### src/rtl/vram_ctrl.sv
// VRAM port arbiter: VGA scan-out reads always win; SPI cell writes and CLEAR fills
// use the idle cycles, and writes reach VRAM in command order.
module vram_ctrl #(
    parameter int ADDR_W     = 10,
    parameter int DATA_W     = 3,
    parameter int DEPTH      = 1000,
    parameter int FIFO_DEPTH = 4
) (
    input  logic              clk,
    input  logic              reset,
    input  logic              cmd_valid,
    input  logic [7:0]        command,
    input  logic [7:0]        databyte1,
    input  logic [7:0]        databyte2,
    input  logic              re,
    input  logic [ADDR_W-1:0] raddr,
    output logic [DATA_W-1:0] rdata,
    output logic              rvalid,
    output logic [9:0]        score,
    output logic              busy,
    output logic              overflow,
    output logic [ADDR_W-1:0] mem_addr,
    output logic              mem_we,
    output logic [DATA_W-1:0] mem_wdata,
    input  logic [DATA_W-1:0] mem_rdata,
    output logic              dbg_state
);
    localparam int PTR_W = $clog2(FIFO_DEPTH);
    localparam int CNT_W = PTR_W + 1;
    localparam logic [ADDR_W-1:0] LAST_ADDR = ADDR_W'(DEPTH - 1);

    localparam logic [7:0] OP_WRITE_CELL = 8'h01;
    localparam logic [7:0] OP_SET_SCORE  = 8'h02;
    localparam logic [7:0] OP_CLEAR      = 8'h03;

    typedef enum logic {ST_IDLE = 1'b0, ST_CLEAR = 1'b1} state_t;

    state_t            state_q, state_d;
    logic [ADDR_W-1:0] clr_addr_q, clr_addr_d;
    logic [DATA_W-1:0] clr_colour_q, clr_colour_d;
    logic [9:0]        score_q, score_d;
    logic              overflow_q, overflow_d;
    logic              rvalid_q;
    logic [PTR_W-1:0]  rd_ptr_q, rd_ptr_d, wr_ptr_q, wr_ptr_d;
    logic [CNT_W-1:0]  count_q, count_d;

    logic [ADDR_W-1:0] fifo_addr_q [FIFO_DEPTH];
    logic [DATA_W-1:0] fifo_data_q [FIFO_DEPTH];

    logic [9:0]        cmd_value;
    logic [ADDR_W-1:0] cmd_addr;
    logic [DATA_W-1:0] cmd_colour;
    logic              is_write, full, push, pop;
    logic              unused_bits;

    assign cmd_value   = {databyte1[1:0], databyte2};
    assign cmd_addr    = ADDR_W'(cmd_value);
    assign cmd_colour  = DATA_W'(databyte1[7:5]);
    assign unused_bits = ^databyte1[4:2];

    assign full     = (count_q == CNT_W'(FIFO_DEPTH));
    assign is_write = cmd_valid && (command == OP_WRITE_CELL);
    // A full queue still accepts a push when the head drains in the same cycle.
    assign push     = is_write && (!full || pop);

    always_comb begin
        state_d      = state_q;
        clr_addr_d   = clr_addr_q;
        clr_colour_d = clr_colour_q;
        score_d      = score_q;
        overflow_d   = overflow_q;
        mem_addr     = raddr;
        mem_we       = 1'b0;
        mem_wdata    = '0;
        pop          = 1'b0;

        if (!re) begin
            if (state_q == ST_CLEAR) begin
                mem_addr  = clr_addr_q;
                mem_wdata = clr_colour_q;
                mem_we    = 1'b1;
                if (clr_addr_q == LAST_ADDR) begin
                    state_d    = ST_IDLE;
                    clr_addr_d = '0;
                end else begin
                    clr_addr_d = clr_addr_q + ADDR_W'(1);
                end
            end else if (count_q != '0) begin
                mem_addr  = fifo_addr_q[rd_ptr_q];
                mem_wdata = fifo_data_q[rd_ptr_q];
                mem_we    = 1'b1;
                pop       = 1'b1;
            end
        end

        if (is_write && full && !pop) begin
            overflow_d = 1'b1;
        end
        if (cmd_valid && (command == OP_SET_SCORE)) begin
            score_d = cmd_value;
        end
        // A new CLEAR overrides the walk in progress and restarts it from address 0.
        if (cmd_valid && (command == OP_CLEAR)) begin
            state_d      = ST_CLEAR;
            clr_addr_d   = '0;
            clr_colour_d = cmd_colour;
        end

        rd_ptr_d = rd_ptr_q + PTR_W'(pop);
        wr_ptr_d = wr_ptr_q + PTR_W'(push);
        unique case ({push, pop})
            2'b10:   count_d = count_q + CNT_W'(1);
            2'b01:   count_d = count_q - CNT_W'(1);
            default: count_d = count_q;
        endcase
    end

    always_ff @(posedge clk or posedge reset) begin
        if (reset) begin
            state_q      <= ST_IDLE;
            clr_addr_q   <= '0;
            clr_colour_q <= '0;
            score_q      <= '0;
            overflow_q   <= 1'b0;
            rvalid_q     <= 1'b0;
            rd_ptr_q     <= '0;
            wr_ptr_q     <= '0;
            count_q      <= '0;
        end else begin
            state_q      <= state_d;
            clr_addr_q   <= clr_addr_d;
            clr_colour_q <= clr_colour_d;
            score_q      <= score_d;
            overflow_q   <= overflow_d;
            rvalid_q     <= re;
            rd_ptr_q     <= rd_ptr_d;
            wr_ptr_q     <= wr_ptr_d;
            count_q      <= count_d;
        end
    end

    always_ff @(posedge clk) begin
        if (push) begin
            fifo_addr_q[wr_ptr_q] <= cmd_addr;
            fifo_data_q[wr_ptr_q] <= cmd_colour;
        end
    end

    assign rdata     = mem_rdata;
    assign rvalid    = rvalid_q;
    assign score     = score_q;
    assign overflow  = overflow_q;
    assign busy      = (state_q == ST_CLEAR) || (count_q != '0);
    assign dbg_state = state_q;

endmodule

### config.mk
export PLATFORM = asap7
export DESIGN_NAME = vram_ctrl
export DESIGN_NICKNAME = d
export VERILOG_FILES = /design/src/rtl/vram_ctrl.sv
export SDC_FILE = /design/constraint.sdc
export NUM_CORES = 1
export LEC_CHECK = 0
export ABC_AREA = 0
export BUFFER_PORTS_ARGS = -buffer_cell BUFx2_ASAP7_75t_R
export CORE_ASPECT_RATIO = 0.75
export CORE_UTILIZATION = 49
export CORNER = TC
export DETAILED_ROUTE_END_ITERATION = 16
export PLACE_DENSITY = 0.71
export SETUP_SLACK_MARGIN = 15.0
export SYNTH_ARGS = -nofsm -noshare
export SYNTH_HDL_FRONTEND = slang
export SYNTH_SLANG_ARGS = --single-unit
### constraint.sdc
# times in ps, capacitances in fF
create_clock -name clk -period 410 [get_ports clk]
set_input_delay 82 -clock clk [delete_from_list [all_inputs] [get_ports clk]]
set_output_delay 82 -clock clk [all_outputs]
set_load 1 [all_outputs]
==> results_tabular.tex, run 1 <==
\begin{tabular}{lr}
\hline
Metric & Value \\
\hline
\multicolumn{2}{l}{\textbf{Outcome}} \\
Status & complete, no violations \\
\multicolumn{2}{l}{\textbf{Worst setup path}} \\
Worst endpoint data arrival time & 318 ps \\
Worst setup EP type & output port \\
Worst stage delay on the critical path & around 66 ps \\
Max Fanout on Critical Path & 5 \\
Element type at the critical path start & flop \\
Critical path type & reg2out \\
Data required, critical path & 328 ps \\
Crit-path most repeated cell & BUFx3 \\
Slowest library cell on the worst path & DFFASRHQNx1 \\
Crit-path cells & BUFx3 -> BUFx12f -> NAND2x2 -> OA211x2 -> AO21x1 -> AO32x1 -> AO221x1 -> BUFx3 \\
\multicolumn{2}{l}{\textbf{Yosys}} \\
Share of the synthesized area in the top cell type & 0.235 \\
Syn Area/Cell & 0.134 um\^{}2 \\
Top post-synthesis cells by area & DFFHQNx1, DFFASRHQNx1, NAND2x1, OA21x2, AO21x1 \\
Post-synth top area cell & DFFHQNx1 \\
Distinct cells, synth & 30 \\
Sequential area share after synthesis & 0.429 \\
Warnings from Yosys & 1 \\
Count leader, synth & NAND2x1 \\
Top cell types by occurrence after synthesis & NAND2x1, OA21x2, DFFHQNx1 \\
Area of the mapped netlist & 64.5 um\^{}2 \\
Number of instances in the synthesized netlist & between 400 and 500 \\
Number of synthesized register bits & between 80 and 90 \\
Dominant synthesized flop cell & DFFHQNx1 \\
FFs w/ async S/R, synth & 0.388 \\
\multicolumn{2}{l}{\textbf{Floorplanning}} \\
Width of the chip & 15.3 um \\
Starting density of the core & 0.504 \\
Floorplan row count & 36 \\
I/O pins & between 70 and 80 \\
Core box area & 128 um\^{}2 \\
Height of the die & 11.9 um \\
Area enclosed by the die boundary & about 180 um\^{}2 \\
\multicolumn{2}{l}{\textbf{Timing}} \\
RSZ-0062 raised after global routing & yes \\
Worst clock skew & 4.39 ps \\
Final hold violation count & 0 \\
Final max-slew violation count & 0 \\
Final Cycle Share & 0.977 \\
Min cycle time layout & 400 ps \\
Setup Viol. Count Final & 0 \\
Slew @ Worst Pin & 159 ps \\
Max-slew headroom at the worst pin & 0.504 \\
Worst hold-check slack & 39.8 ps \\
Fmax & roughly 2.5 GHz \\
\multicolumn{2}{l}{\textbf{Cells and area}} \\
Ant. Diodes & 0 \\
Proportion of layout cells with a drive suffix above 1 & 0.385 \\
Final core utilization & 0.577 \\
Layout filler cell count & between 600 and 700 \\
Total area of multi-input combinational cells & between 30 and 40 um\^{}2 \\
Nets & 615 \\
Sequential standard cell area & 27.7 um\^{}2 \\
Area Growth Syn to Fin & 14.4\% \\
\multicolumn{2}{l}{\textbf{Global routing}} \\
Residual overflow from global routing & 0 \\
Number of global-route vias before repair & 4263 \\
Global-route wire length before repair & 2030 um \\
Total global routing track utilization & 0.0882 \\
Largest net degree at the start of global routing & 27 \\
\multicolumn{2}{l}{\textbf{Clock network}} \\
Buffer levels on the longest clock path & 2 \\
Count of hold-fix buffers inserted at cts & 0 \\
Clock insertion delay at the later pin of the skew report & 64 ps \\
Clock net sink count & 85 \\
Clock H-tree levels & 3 \\
Library cell used as clock root buffer & BUFx4 \\
TritonCTS Buffers & 9 \\
Clock transition at the registers of the reported paths & between 20 and 30 ps \\
Clock tree from TritonCTS & built \\
\multicolumn{2}{l}{\textbf{Routing}} \\
DRC marker count from the first detailed-route iteration & 110 \\
Residual antenna-violating net count after detailed routing & 0 \\
Residual DRC count & 0 \\
Via-per-instance ratio & approximately 7 \\
DR WL/cell & between 1.5 and 2 um \\
Number of vias in the routed layout & 4659 \\
Wire length after detailed routing & $\sim$1300 um \\
Initial DRT Pass Iterations & 2 \\
\multicolumn{2}{l}{\textbf{Power}} \\
Maximum vdd drop & around 2.5 mV \\
Static Leak & 0.0649 uW \\
Power density cells & $\sim$10000 mW/mm\^{}2 \\
\multicolumn{2}{l}{\textbf{Worst hold path}} \\
Worst min-delay path class & in2reg \\
\multicolumn{2}{l}{\textbf{Placement}} \\
Number of buffers added on ports & 62 \\
Sum of net half-perimeters after detailed placement & 890 um \\
Global placement routability congestion & 0.536 \\
\multicolumn{2}{l}{\textbf{Job}} \\
Max-cap viol count & 0 \\
\hline
\end{tabular}
final cells by class:
cell class / count / share of cell area
Clock buffer: 13 / 0.0184
Tap cell: 72 / 0.0284
Timing Repair inverter: 1 / 0.00118
Clock inverter: 3 / 0.00316
Inverter: 49 / 0.0304
Timing Repair Buffer: 83 / 0.101
Sequential cell: 85 / 0.375
Tie cell: 33 / 0.0195
Multi-Input combinational cell: 312 / 0.423
metal layers:
layer  vias up  wire, um  track usage
M1        1777         -            -
M2        2543       523        0.220
M3         278       588        0.163
M4          61       123       0.0289
M5           0        48       0.0221
M6           0         0            0
M7           -         0            0
placed cells by master (no fill, tap or decap), types with 7 or more instances in the layout:
| cell | Yosys | routed |
|---|---|---|
| AO21x1 | 27 | 27 |
| OR3x1 | 9 | 9 |
| BUFx3 | 1 | 20 |
| BUFx6f | 5 | 7 |
| OR2x2 | 21 | 21 |
| OR4x1 | 8 | 8 |
| AO22x1 | 9 | 9 |
| OA21x2 | 68 | 68 |
| AO32x1 | 13 | 13 |
| TIEHIx1 | 1 | 33 |
| OAI21x1 | 18 | 18 |
| AND3x1 | 8 | 8 |
| OA211x2 | 16 | 16 |
| BUFx4 | 0 | 9 |
| AND2x2 | 7 | 7 |
| DFFHQNx1 | 52 | 52 |
| INVx1 | 48 | 46 |
| NAND2x1 | 87 | 85 |
| DFFASRHQNx1 | 33 | 33 |
| BUFx2 | 20 | 54 |
sequential cells by signal (all words and copies together), names as in the netlist, 2 cells and up:
name and cells:
fifo_addr_q 40, clr_addr_q 10, clr_colour_q 3, rd_ptr_q 2, score 10, fifo_data_q 12
count_q 3, wr_ptr_q 2
worst max-delay path: cells and delay by family, from the launching register on:
family / cells / cell delay [ps]
AOI/OAI and AO/OA: 4 / 117
buffers and inverters: 3 / 64
DFF: 1 / 66
and+or+nand+nor: 1 / 7
timing repair:
| item | CTS | global route |
|---|---|---|
| gates cloned | 3 | 2 |
| pin swaps | 0 | 1 |
| setup endpoints to repair | 13 | 13 |
| setup buffers | 5 | 0 |
| gates resized for setup | 16 | 18 |
report_power, final:
group,internal (uW),switching (uW),total [uW]
Sequential,253,15.0,268
Clock,60.0,81.3,141
Combinational,189,164,354
Total,502,260,763
final timing paths:
check                                             from                          end  slack, ps  depth (start not counted)
max                              rd_ptr_q[0]$_DFF_PP0_                  mem_addr[0]         10                          8
min                                                 re             rvalid$_DFF_PP0_         40                          1
max reg2reg                     count_q[0]$_DFFE_PP0P_  fifo_data_q[3][1]$_DFFE_PP_         75                          7
min reg2reg                fifo_data_q[1][1]$_DFFE_PP_  fifo_data_q[1][1]$_DFFE_PP_         64                          2
max in group asynchronous                        reset    clr_addr_q[6]$_DFFE_PP0P_        262                          3
min in group asynchronous                        reset             rvalid$_DFF_PP0_         49                          2
stage by stage:
step	setup slack (ps)	instances	cell area, um^2	TNS [ps]	total power, uW
after floorplan	69.9	512	65.9	0	511
after global placement	55.7	625	70.4	0	570
after detailed placement	53.3	625	70.4	0	572
after CTS	6.96	649	73.1	0	743
after global routing	-4.21	651	73.9	-8.43	790
final	9.53	651	73.9	0	763
cell families after synthesis:
kind of cell / share of synthesized area
AO/OA/AOI/OAI: 0.259
XOR/XNOR: 0.0149
buffers and inverters: 0.0881
flip-flops: 0.429
other: 0.000678
AND/OR/NAND/NOR: 0.208
Note: power is estimated with default switching activity, not from simulation.
==> run 2: changes to the inputs <==
REMOVE_ABC_BUFFERS = 1   (was not set)
==> results_tabular.tex, run 2 (synthesis results as in run 1) <==
\begin{tabular}{lr}
\hline
Metric & Value \\
\hline
\multicolumn{2}{l}{\textbf{Timing}} \\
Max-slew headroom at the worst pin & 0.624 (+0.121) \\
Worst clock skew & 4.11 ps (-0.280 ps) \\
Min cycle time layout & 413 ps (+12.5 ps) \\
Final hold violation count & 0 (unchanged) \\
Setup Viol. Count Final & 3 (+3) \\
Final max-slew violation count & 0 (unchanged) \\
Post-route worst setup slack & -3.01 ps (-12.5 ps) \\
RSZ-0062 raised after global routing & yes \\
Slew @ Worst Pin & 120 ps (-38.6 ps) \\
Fmax & 2.42 GHz (-3.0\%) \\
Final Cycle Share & 1.01 (+0.0306) \\
\multicolumn{2}{l}{\textbf{Global routing}} \\
Largest net degree at the start of global routing & 34 (+26\%) \\
Total global routing track utilization & 0.0878 (-0.000441) \\
Number of global-route vias before repair & 4383 (+2.8\%) \\
Residual overflow from global routing & 0 (unchanged) \\
Global-route wire length before repair & 2040 um (+0.44\%) \\
\multicolumn{2}{l}{\textbf{Placement}} \\
Number of buffers added on ports & 62 (unchanged) \\
Count of placed standard cells including taps & 628 (+0.48\%) \\
Global placement routability congestion & 0.564 (+5.1\%) \\
Sum of net half-perimeters after detailed placement & 906 um (+1.8\%) \\
Worst slack at placement & 43.6 ps (-9.71 ps) \\
\multicolumn{2}{l}{\textbf{Floorplanning}} \\
Width of the chip & 15.3 um (unchanged) \\
Height of the die & 11.9 um (unchanged) \\
Area enclosed by the die boundary & 182 um\^{}2 (unchanged) \\
Floorplan row count & 36 (unchanged) \\
I/O pins & 72 (unchanged) \\
Starting density of the core & 0.504 (unchanged) \\
Core box area & 128 um\^{}2 (unchanged) \\
\multicolumn{2}{l}{\textbf{Worst setup path}} \\
Crit path buf inv count & 2 (-1) \\
Kind of cell adding the most delay to the critical path & compound AO/OA/AOI/OAI gates \\
Max Fanout on Critical Path & 16 (+11) \\
Worst endpoint data arrival time & 331 ps (+13 ps) \\
Flop-to-flop setup slack & 64 ps (-11 ps) \\
Slowest library cell on the worst path & DFFASRHQNx1 \\
Critical path type & reg2out \\
Element type at the critical path start & flop \\
Crit-path cells & BUFx5 -> NAND2x1 -> OA211x2 -> AO21x1 -> AO32x1 -> AO221x1 -> BUFx2 \\
Worst stage delay on the critical path & 73 ps (+7 ps) \\
Data required, critical path & 328 ps (about the same) \\
Worst setup EP type & output port \\
\multicolumn{2}{l}{\textbf{Clock network}} \\
Clock tree from TritonCTS & built \\
Clock transition at the registers of the reported paths & 25 ps (about the same) \\
Library cell used as clock root buffer & BUFx4 \\
Clock net sink count & 85 (unchanged) \\
Clock H-tree levels & 3 (unchanged) \\
Clock insertion delay at the later pin of the skew report & 65 ps (about the same) \\
Buffer levels on the longest clock path & 2 (unchanged) \\
TritonCTS Buffers & 9 (unchanged) \\
\multicolumn{2}{l}{\textbf{Cells and area}} \\
Cell Count, Final, Fillers Out & 655 (+0.61\%) \\
Commonest cells after routing, fill and taps aside & NAND2x1, OA21x2, BUFx2 \\
Sequential standard cell area & 27.7 um\^{}2 (unchanged) \\
Proportion of layout cells with a drive suffix above 1 & 0.386 (+0.000788) \\
Total area of multi-input combinational cells & 31.1 um\^{}2 (-0.37\%) \\
Largest reg by FF count & fifo\_addr\_q \\
Ant. Diodes & 0 (unchanged) \\
Layout filler cell count & 695 (+2.1\%) \\
Most common cell after layout, fill and taps aside & NAND2x1 \\
Biggest regs & fifo\_addr\_q x40, fifo\_data\_q x12 \\
Nets & 619 (+0.65\%) \\
Area Growth Syn to Fin & 14.4\% (unchanged) \\
Flip-flop count of the largest register, all copies and words added & 40 (unchanged) \\
\multicolumn{2}{l}{\textbf{Routing}} \\
Number of vias in the routed layout & 4652 (-0.15\%) \\
DR WL/cell & 1.97 um (about the same) \\
Initial DRT Pass Iterations & 4 (+2) \\
DRC marker count from the first detailed-route iteration & 99 (-10\%) \\
Via-per-instance ratio & 7.10 (-0.76\%) \\
Residual DRC count & 0 (unchanged) \\
Wire length after detailed routing & 1290 um (+0.55\%) \\
Residual antenna-violating net count after detailed routing & 0 (unchanged) \\
\multicolumn{2}{l}{\textbf{Power}} \\
Power density cells & 10500 mW/mm\^{}2 (+1.3\%) \\
Maximum vdd drop & 2.83 mV (+15\%) \\
Static Leak & 0.0648 uW (-0.19\%) \\
\multicolumn{2}{l}{\textbf{Outcome}} \\
Status & complete, but fails checks \\
Failing checks & negative setup slack \\
\multicolumn{2}{l}{\textbf{Job}} \\
Max-cap viol count & 0 (unchanged) \\
\multicolumn{2}{l}{\textbf{Worst hold path}} \\
Worst min-delay path class & in2reg \\
\hline
\end{tabular}
==> run 2: cell types whose count changed in the layout (fill, tap and decap cells not counted), sizes merged <==
cell and delta:
BUF +5, INV -1
==> run 2: layer usage <==
layer,vias up,GRT usage,part of all wire,wire (um)
M6,0,0.000345,0,0
M1,1785,-,-,-
M5,2,0.0237,0.036,47
M3,283,0.172,0.46,593
M2,2517,0.204,0.40,515
M7,-,0,0,0
M4,65,0.0302,0.10,135
==> run 2: what timing repair did <==
item / CTS / global route
endpoints found under the setup margin: 13 / 13
cloned: 0 / 1
setup buffers: 7 / 3
pin swaps: 0 / 6
gates resized for setup: 8 / 11
hold buffers: 0 / 0
==> run 2: final timing paths <==
check | startpoint | to | cells after the start
setup / recovery | rd_ptr_q[0]$_DFF_PP0_ | mem_addr[0] | 7
hold / removal | re | rvalid$_DFF_PP0_ | 1
setup reg to reg | count_q[1]$_DFFE_PP0P_ | fifo_data_q[3][0]$_DFFE_PP_ | 7
hold reg to reg | fifo_data_q[1][2]$_DFFE_PP_ | fifo_data_q[1][2]$_DFFE_PP_ | 2
max in group asynchronous | reset | score[6]$_DFFE_PP0P_ | 3
min in group asynchronous | reset | clr_addr_q[0]$_DFFE_PP0P_ | 3
==> run 2: final cells by class <==
cell class | instances | area share
tie cells | 33 | 0.0195
multi-input cells | 312 | 0.422
clock inverters | 3 | 0.00375
repair buffers | 88 | 0.0991
clock buffers | 13 | 0.0231
flip-flops and latches | 85 | 0.375
well taps | 72 | 0.0284
inverters | 49 | 0.0298
==> run 2: per-stage QoR <==
stage                     TNS [ps]  hold WS (ps)  utilization  area (um^2)  power [uW]
after global routing         -96.0          39.4        0.577         73.9         799
after CTS                    -5.51          40.7        0.572         73.2         756
after floorplan               -598          63.0            -         62.4         499
after global placement           0          64.1        0.550         70.5         575
final                        -4.74          41.9        0.577         73.9         773
after detailed placement         0          63.9        0.550         70.5         577
==> run 2: report_power, final <==
part / total, uW / switching (uW) / internal, uW
registers: 268 / 15.2 / 253
logic: 337 / 156 / 180
clock network: 168 / 85.8 / 82.2
total: 773 / 257 / 515
==> run 3: changes to the inputs <==
SKIP_CTS_REPAIR_TIMING = 1   (was not set)
==> results_tabular.tex, run 3 (synthesis results as in run 1) <==
\begin{tabular}{lr}
\hline
Metric & Value \\
\hline
\multicolumn{2}{l}{\textbf{Global routing}} \\
Number of global-route vias before repair & 4341 (-0.96\%) \\
Residual overflow from global routing & 0 (unchanged) \\
Global-route wire length before repair & 2010 um (-1.4\%) \\
Total global routing track utilization & 0.0864 (-0.00133) \\
Largest net degree at the start of global routing & 34 (unchanged) \\
\multicolumn{2}{l}{\textbf{Cells and area}} \\
Area Growth Syn to Fin & 13.8\% \\
Nets & 616 (-0.48\%) \\
Biggest regs & fifo\_addr\_q x40, fifo\_data\_q x12 \\
Layout filler cell count & 688 (-1.0\%) \\
Ant. Diodes & 0 (unchanged) \\
Commonest cells after routing, fill and taps aside & NAND2x1, OA21x2, BUFx2 \\
Flip-flop count of the largest register, all copies and words added & 40 (unchanged) \\
Proportion of layout cells with a drive suffix above 1 & 0.381 (-0.00490) \\
Most common cell after layout, fill and taps aside & NAND2x1 \\
Largest reg by FF count & fifo\_addr\_q \\
\multicolumn{2}{l}{\textbf{Clock network}} \\
TritonCTS Buffers & 9 (unchanged) \\
Clock H-tree levels & 3 (unchanged) \\
Clock tree from TritonCTS & built \\
Clock net sink count & 85 (unchanged) \\
Buffer levels on the longest clock path & 2 (unchanged) \\
Clock insertion delay at the later pin of the skew report & 65 ps (about the same) \\
Clock transition at the registers of the reported paths & 25 ps (about the same) \\
Library cell used as clock root buffer & BUFx4 \\
\multicolumn{2}{l}{\textbf{Routing}} \\
Number of vias in the routed layout & 4641 (-0.24\%) \\
Via-per-instance ratio & 7.12 (+0.22\%) \\
Detailed-routed wire length on M4 & 132 um (-2.2\%) \\
DR WL/cell & 1.96 um (-0.63\%) \\
Wire length on M2 & 504 um (-2.1\%) \\
Initial DRT Pass Iterations & 4 (unchanged) \\
DRC marker count from the first detailed-route iteration & 74 (-25\%) \\
M3 WL & 596 um (+0.51\%) \\
Wire length after detailed routing & 1280 um (-1.1\%) \\
Residual antenna-violating net count after detailed routing & 0 (unchanged) \\
Residual DRC count & 0 (unchanged) \\
\multicolumn{2}{l}{\textbf{Placement}} \\
Number of buffers added on ports & 62 (unchanged) \\
Sum of net half-perimeters after detailed placement & 906 um (unchanged) \\
Global placement routability congestion & 0.564 (unchanged) \\
\multicolumn{2}{l}{\textbf{Worst setup path}} \\
Data required, critical path & 328 ps (about the same) \\
Worst endpoint data arrival time & 338 ps (+7 ps) \\
Element type at the critical path start & flop \\
Critical path type & reg2out \\
Max Fanout on Critical Path & 6 (-10) \\
Worst setup EP type & output port \\
\multicolumn{2}{l}{\textbf{Timing}} \\
Setup Viol. Count Final & 8 (+5) \\
RSZ-0062 raised after global routing & yes \\
Worst clock skew & 4.17 ps (+0.0630 ps) \\
Final Cycle Share & 1.03 (+0.0180) \\
Max-slew headroom at the worst pin & 0.631 (+0.00638) \\
Min cycle time layout & 420 ps (+7.40 ps) \\
Fmax & 2.38 GHz (-1.8\%) \\
Slew @ Worst Pin & 118 ps (-2.04 ps) \\
Post-route worst setup slack & -10.4 ps (-7.40 ps) \\
Fin Setup TNS & -41.6 ps (-36.9 ps) \\
Final max-slew violation count & 0 (unchanged) \\
Final hold violation count & 0 (unchanged) \\
\multicolumn{2}{l}{\textbf{Worst hold path}} \\
Worst min-delay path class & in2reg \\
\multicolumn{2}{l}{\textbf{Power}} \\
Power density cells & 10400 mW/mm\^{}2 (-0.40\%) \\
Design Power & 766 uW (-0.95\%) \\
Static Leak & 0.0639 uW (-1.3\%) \\
Maximum vdd drop & 2.90 mV (+2.5\%) \\
\multicolumn{2}{l}{\textbf{Outcome}} \\
Failing checks & negative setup slack \\
Status & complete, but fails checks \\
\multicolumn{2}{l}{\textbf{Floorplanning}} \\
Floorplan row count & 36 (unchanged) \\
Core box area & 128 um\^{}2 (unchanged) \\
Height of the die & 11.9 um (unchanged) \\
Starting density of the core & 0.504 (unchanged) \\
Area enclosed by the die boundary & 182 um\^{}2 (unchanged) \\
Width of the chip & 15.3 um (unchanged) \\
I/O pins & 72 (unchanged) \\
\multicolumn{2}{l}{\textbf{Job}} \\
Max-cap viol count & 0 (unchanged) \\
\hline
\end{tabular}
[run 3: changes by cell type in the layout (fill, tap and decap cells not counted)]
| cell | previous run | this run |
|---|---|---|
| INVx1 | 46 | 47 |
| BUFx3 | 24 | 16 |
| BUFx5 | 1 | 0 |
| BUFx2 | 56 | 62 |
| INVx3 | 2 | 1 |
[run 3: per-stage QoR]
stage	hold slack, ps	setup WS (ps)	util	cell area (um^2)	cells
global route	39.5	-18.2	0.574	73.5	652
global placement	64.1	46.8	0.550	70.5	628
CTS	40.7	-23.3	0.566	72.4	644
finish	42.1	-10.4	0.574	73.5	652
detailed placement	63.9	43.6	0.550	70.5	628
floorplan	63.0	-54.8	-	62.4	479
[run 3: path summary, 6_finish.rpt]
kind                                             start                     endpoint  cells after the start  slack, ps
min                                                 re             rvalid$_DFF_PP0_                      1         42
min in group asynchronous                        reset    clr_addr_q[0]$_DFFE_PP0P_                      3         49
min reg2reg                fifo_data_q[1][2]$_DFFE_PP_  fifo_data_q[1][2]$_DFFE_PP_                      2         65
max                              rd_ptr_q[0]$_DFF_PP0_                  mem_addr[4]                      8        -10
max in group asynchronous                        reset         score[6]$_DFFE_PP0P_                      3        326
max reg2reg                      dbg_state$_DFFE_PP0P_  fifo_data_q[3][0]$_DFFE_PP_                      6         60
[run 3: area by class of cell]
class / count / area (um^2) / area share
sequential: 85 / 27.7 / 0.377
multi-input combinational: 312 / 31.1 / 0.424
clock buffer: 13 / 1.71 / 0.0232
tie: 33 / 1.44 / 0.0197
tap: 72 / 2.10 / 0.0286
clock inverter: 3 / 0.277 / 0.00377
inverter: 49 / 2.17 / 0.0296
timing repair buffer: 85 / 6.94 / 0.0945
[run 3: critical path: stages, from the launching register on]
cell and delay, ps:
DFFASRHQNx1 78, BUFx6f 28, BUFx3 23, NAND2x1 10, OA211x2 37, AO21x1 26, AO32x1 31, AO21x1 22
BUFx3 18
[run 3: power breakdown]
group	switching, uW	internal [uW]	leakage, uW	total (uW)
logic	151	175	0.0444	326
clock network	85.5	82.2	0.00257	168
registers	19.3	253	0.0170	272
[run 3: per-layer routing]
metal | track usage | vias to the layer above | share of wire
M1 | - | 1779 | -
M2 | 0.199 | 2511 | 0.39
M3 | 0.170 | 289 | 0.47
M4 | 0.0302 | 58 | 0.10
M5 | 0.0233 | 4 | 0.033
M6 | 0.000345 | 0 | 0.00078
M7 | 0 | - | 0
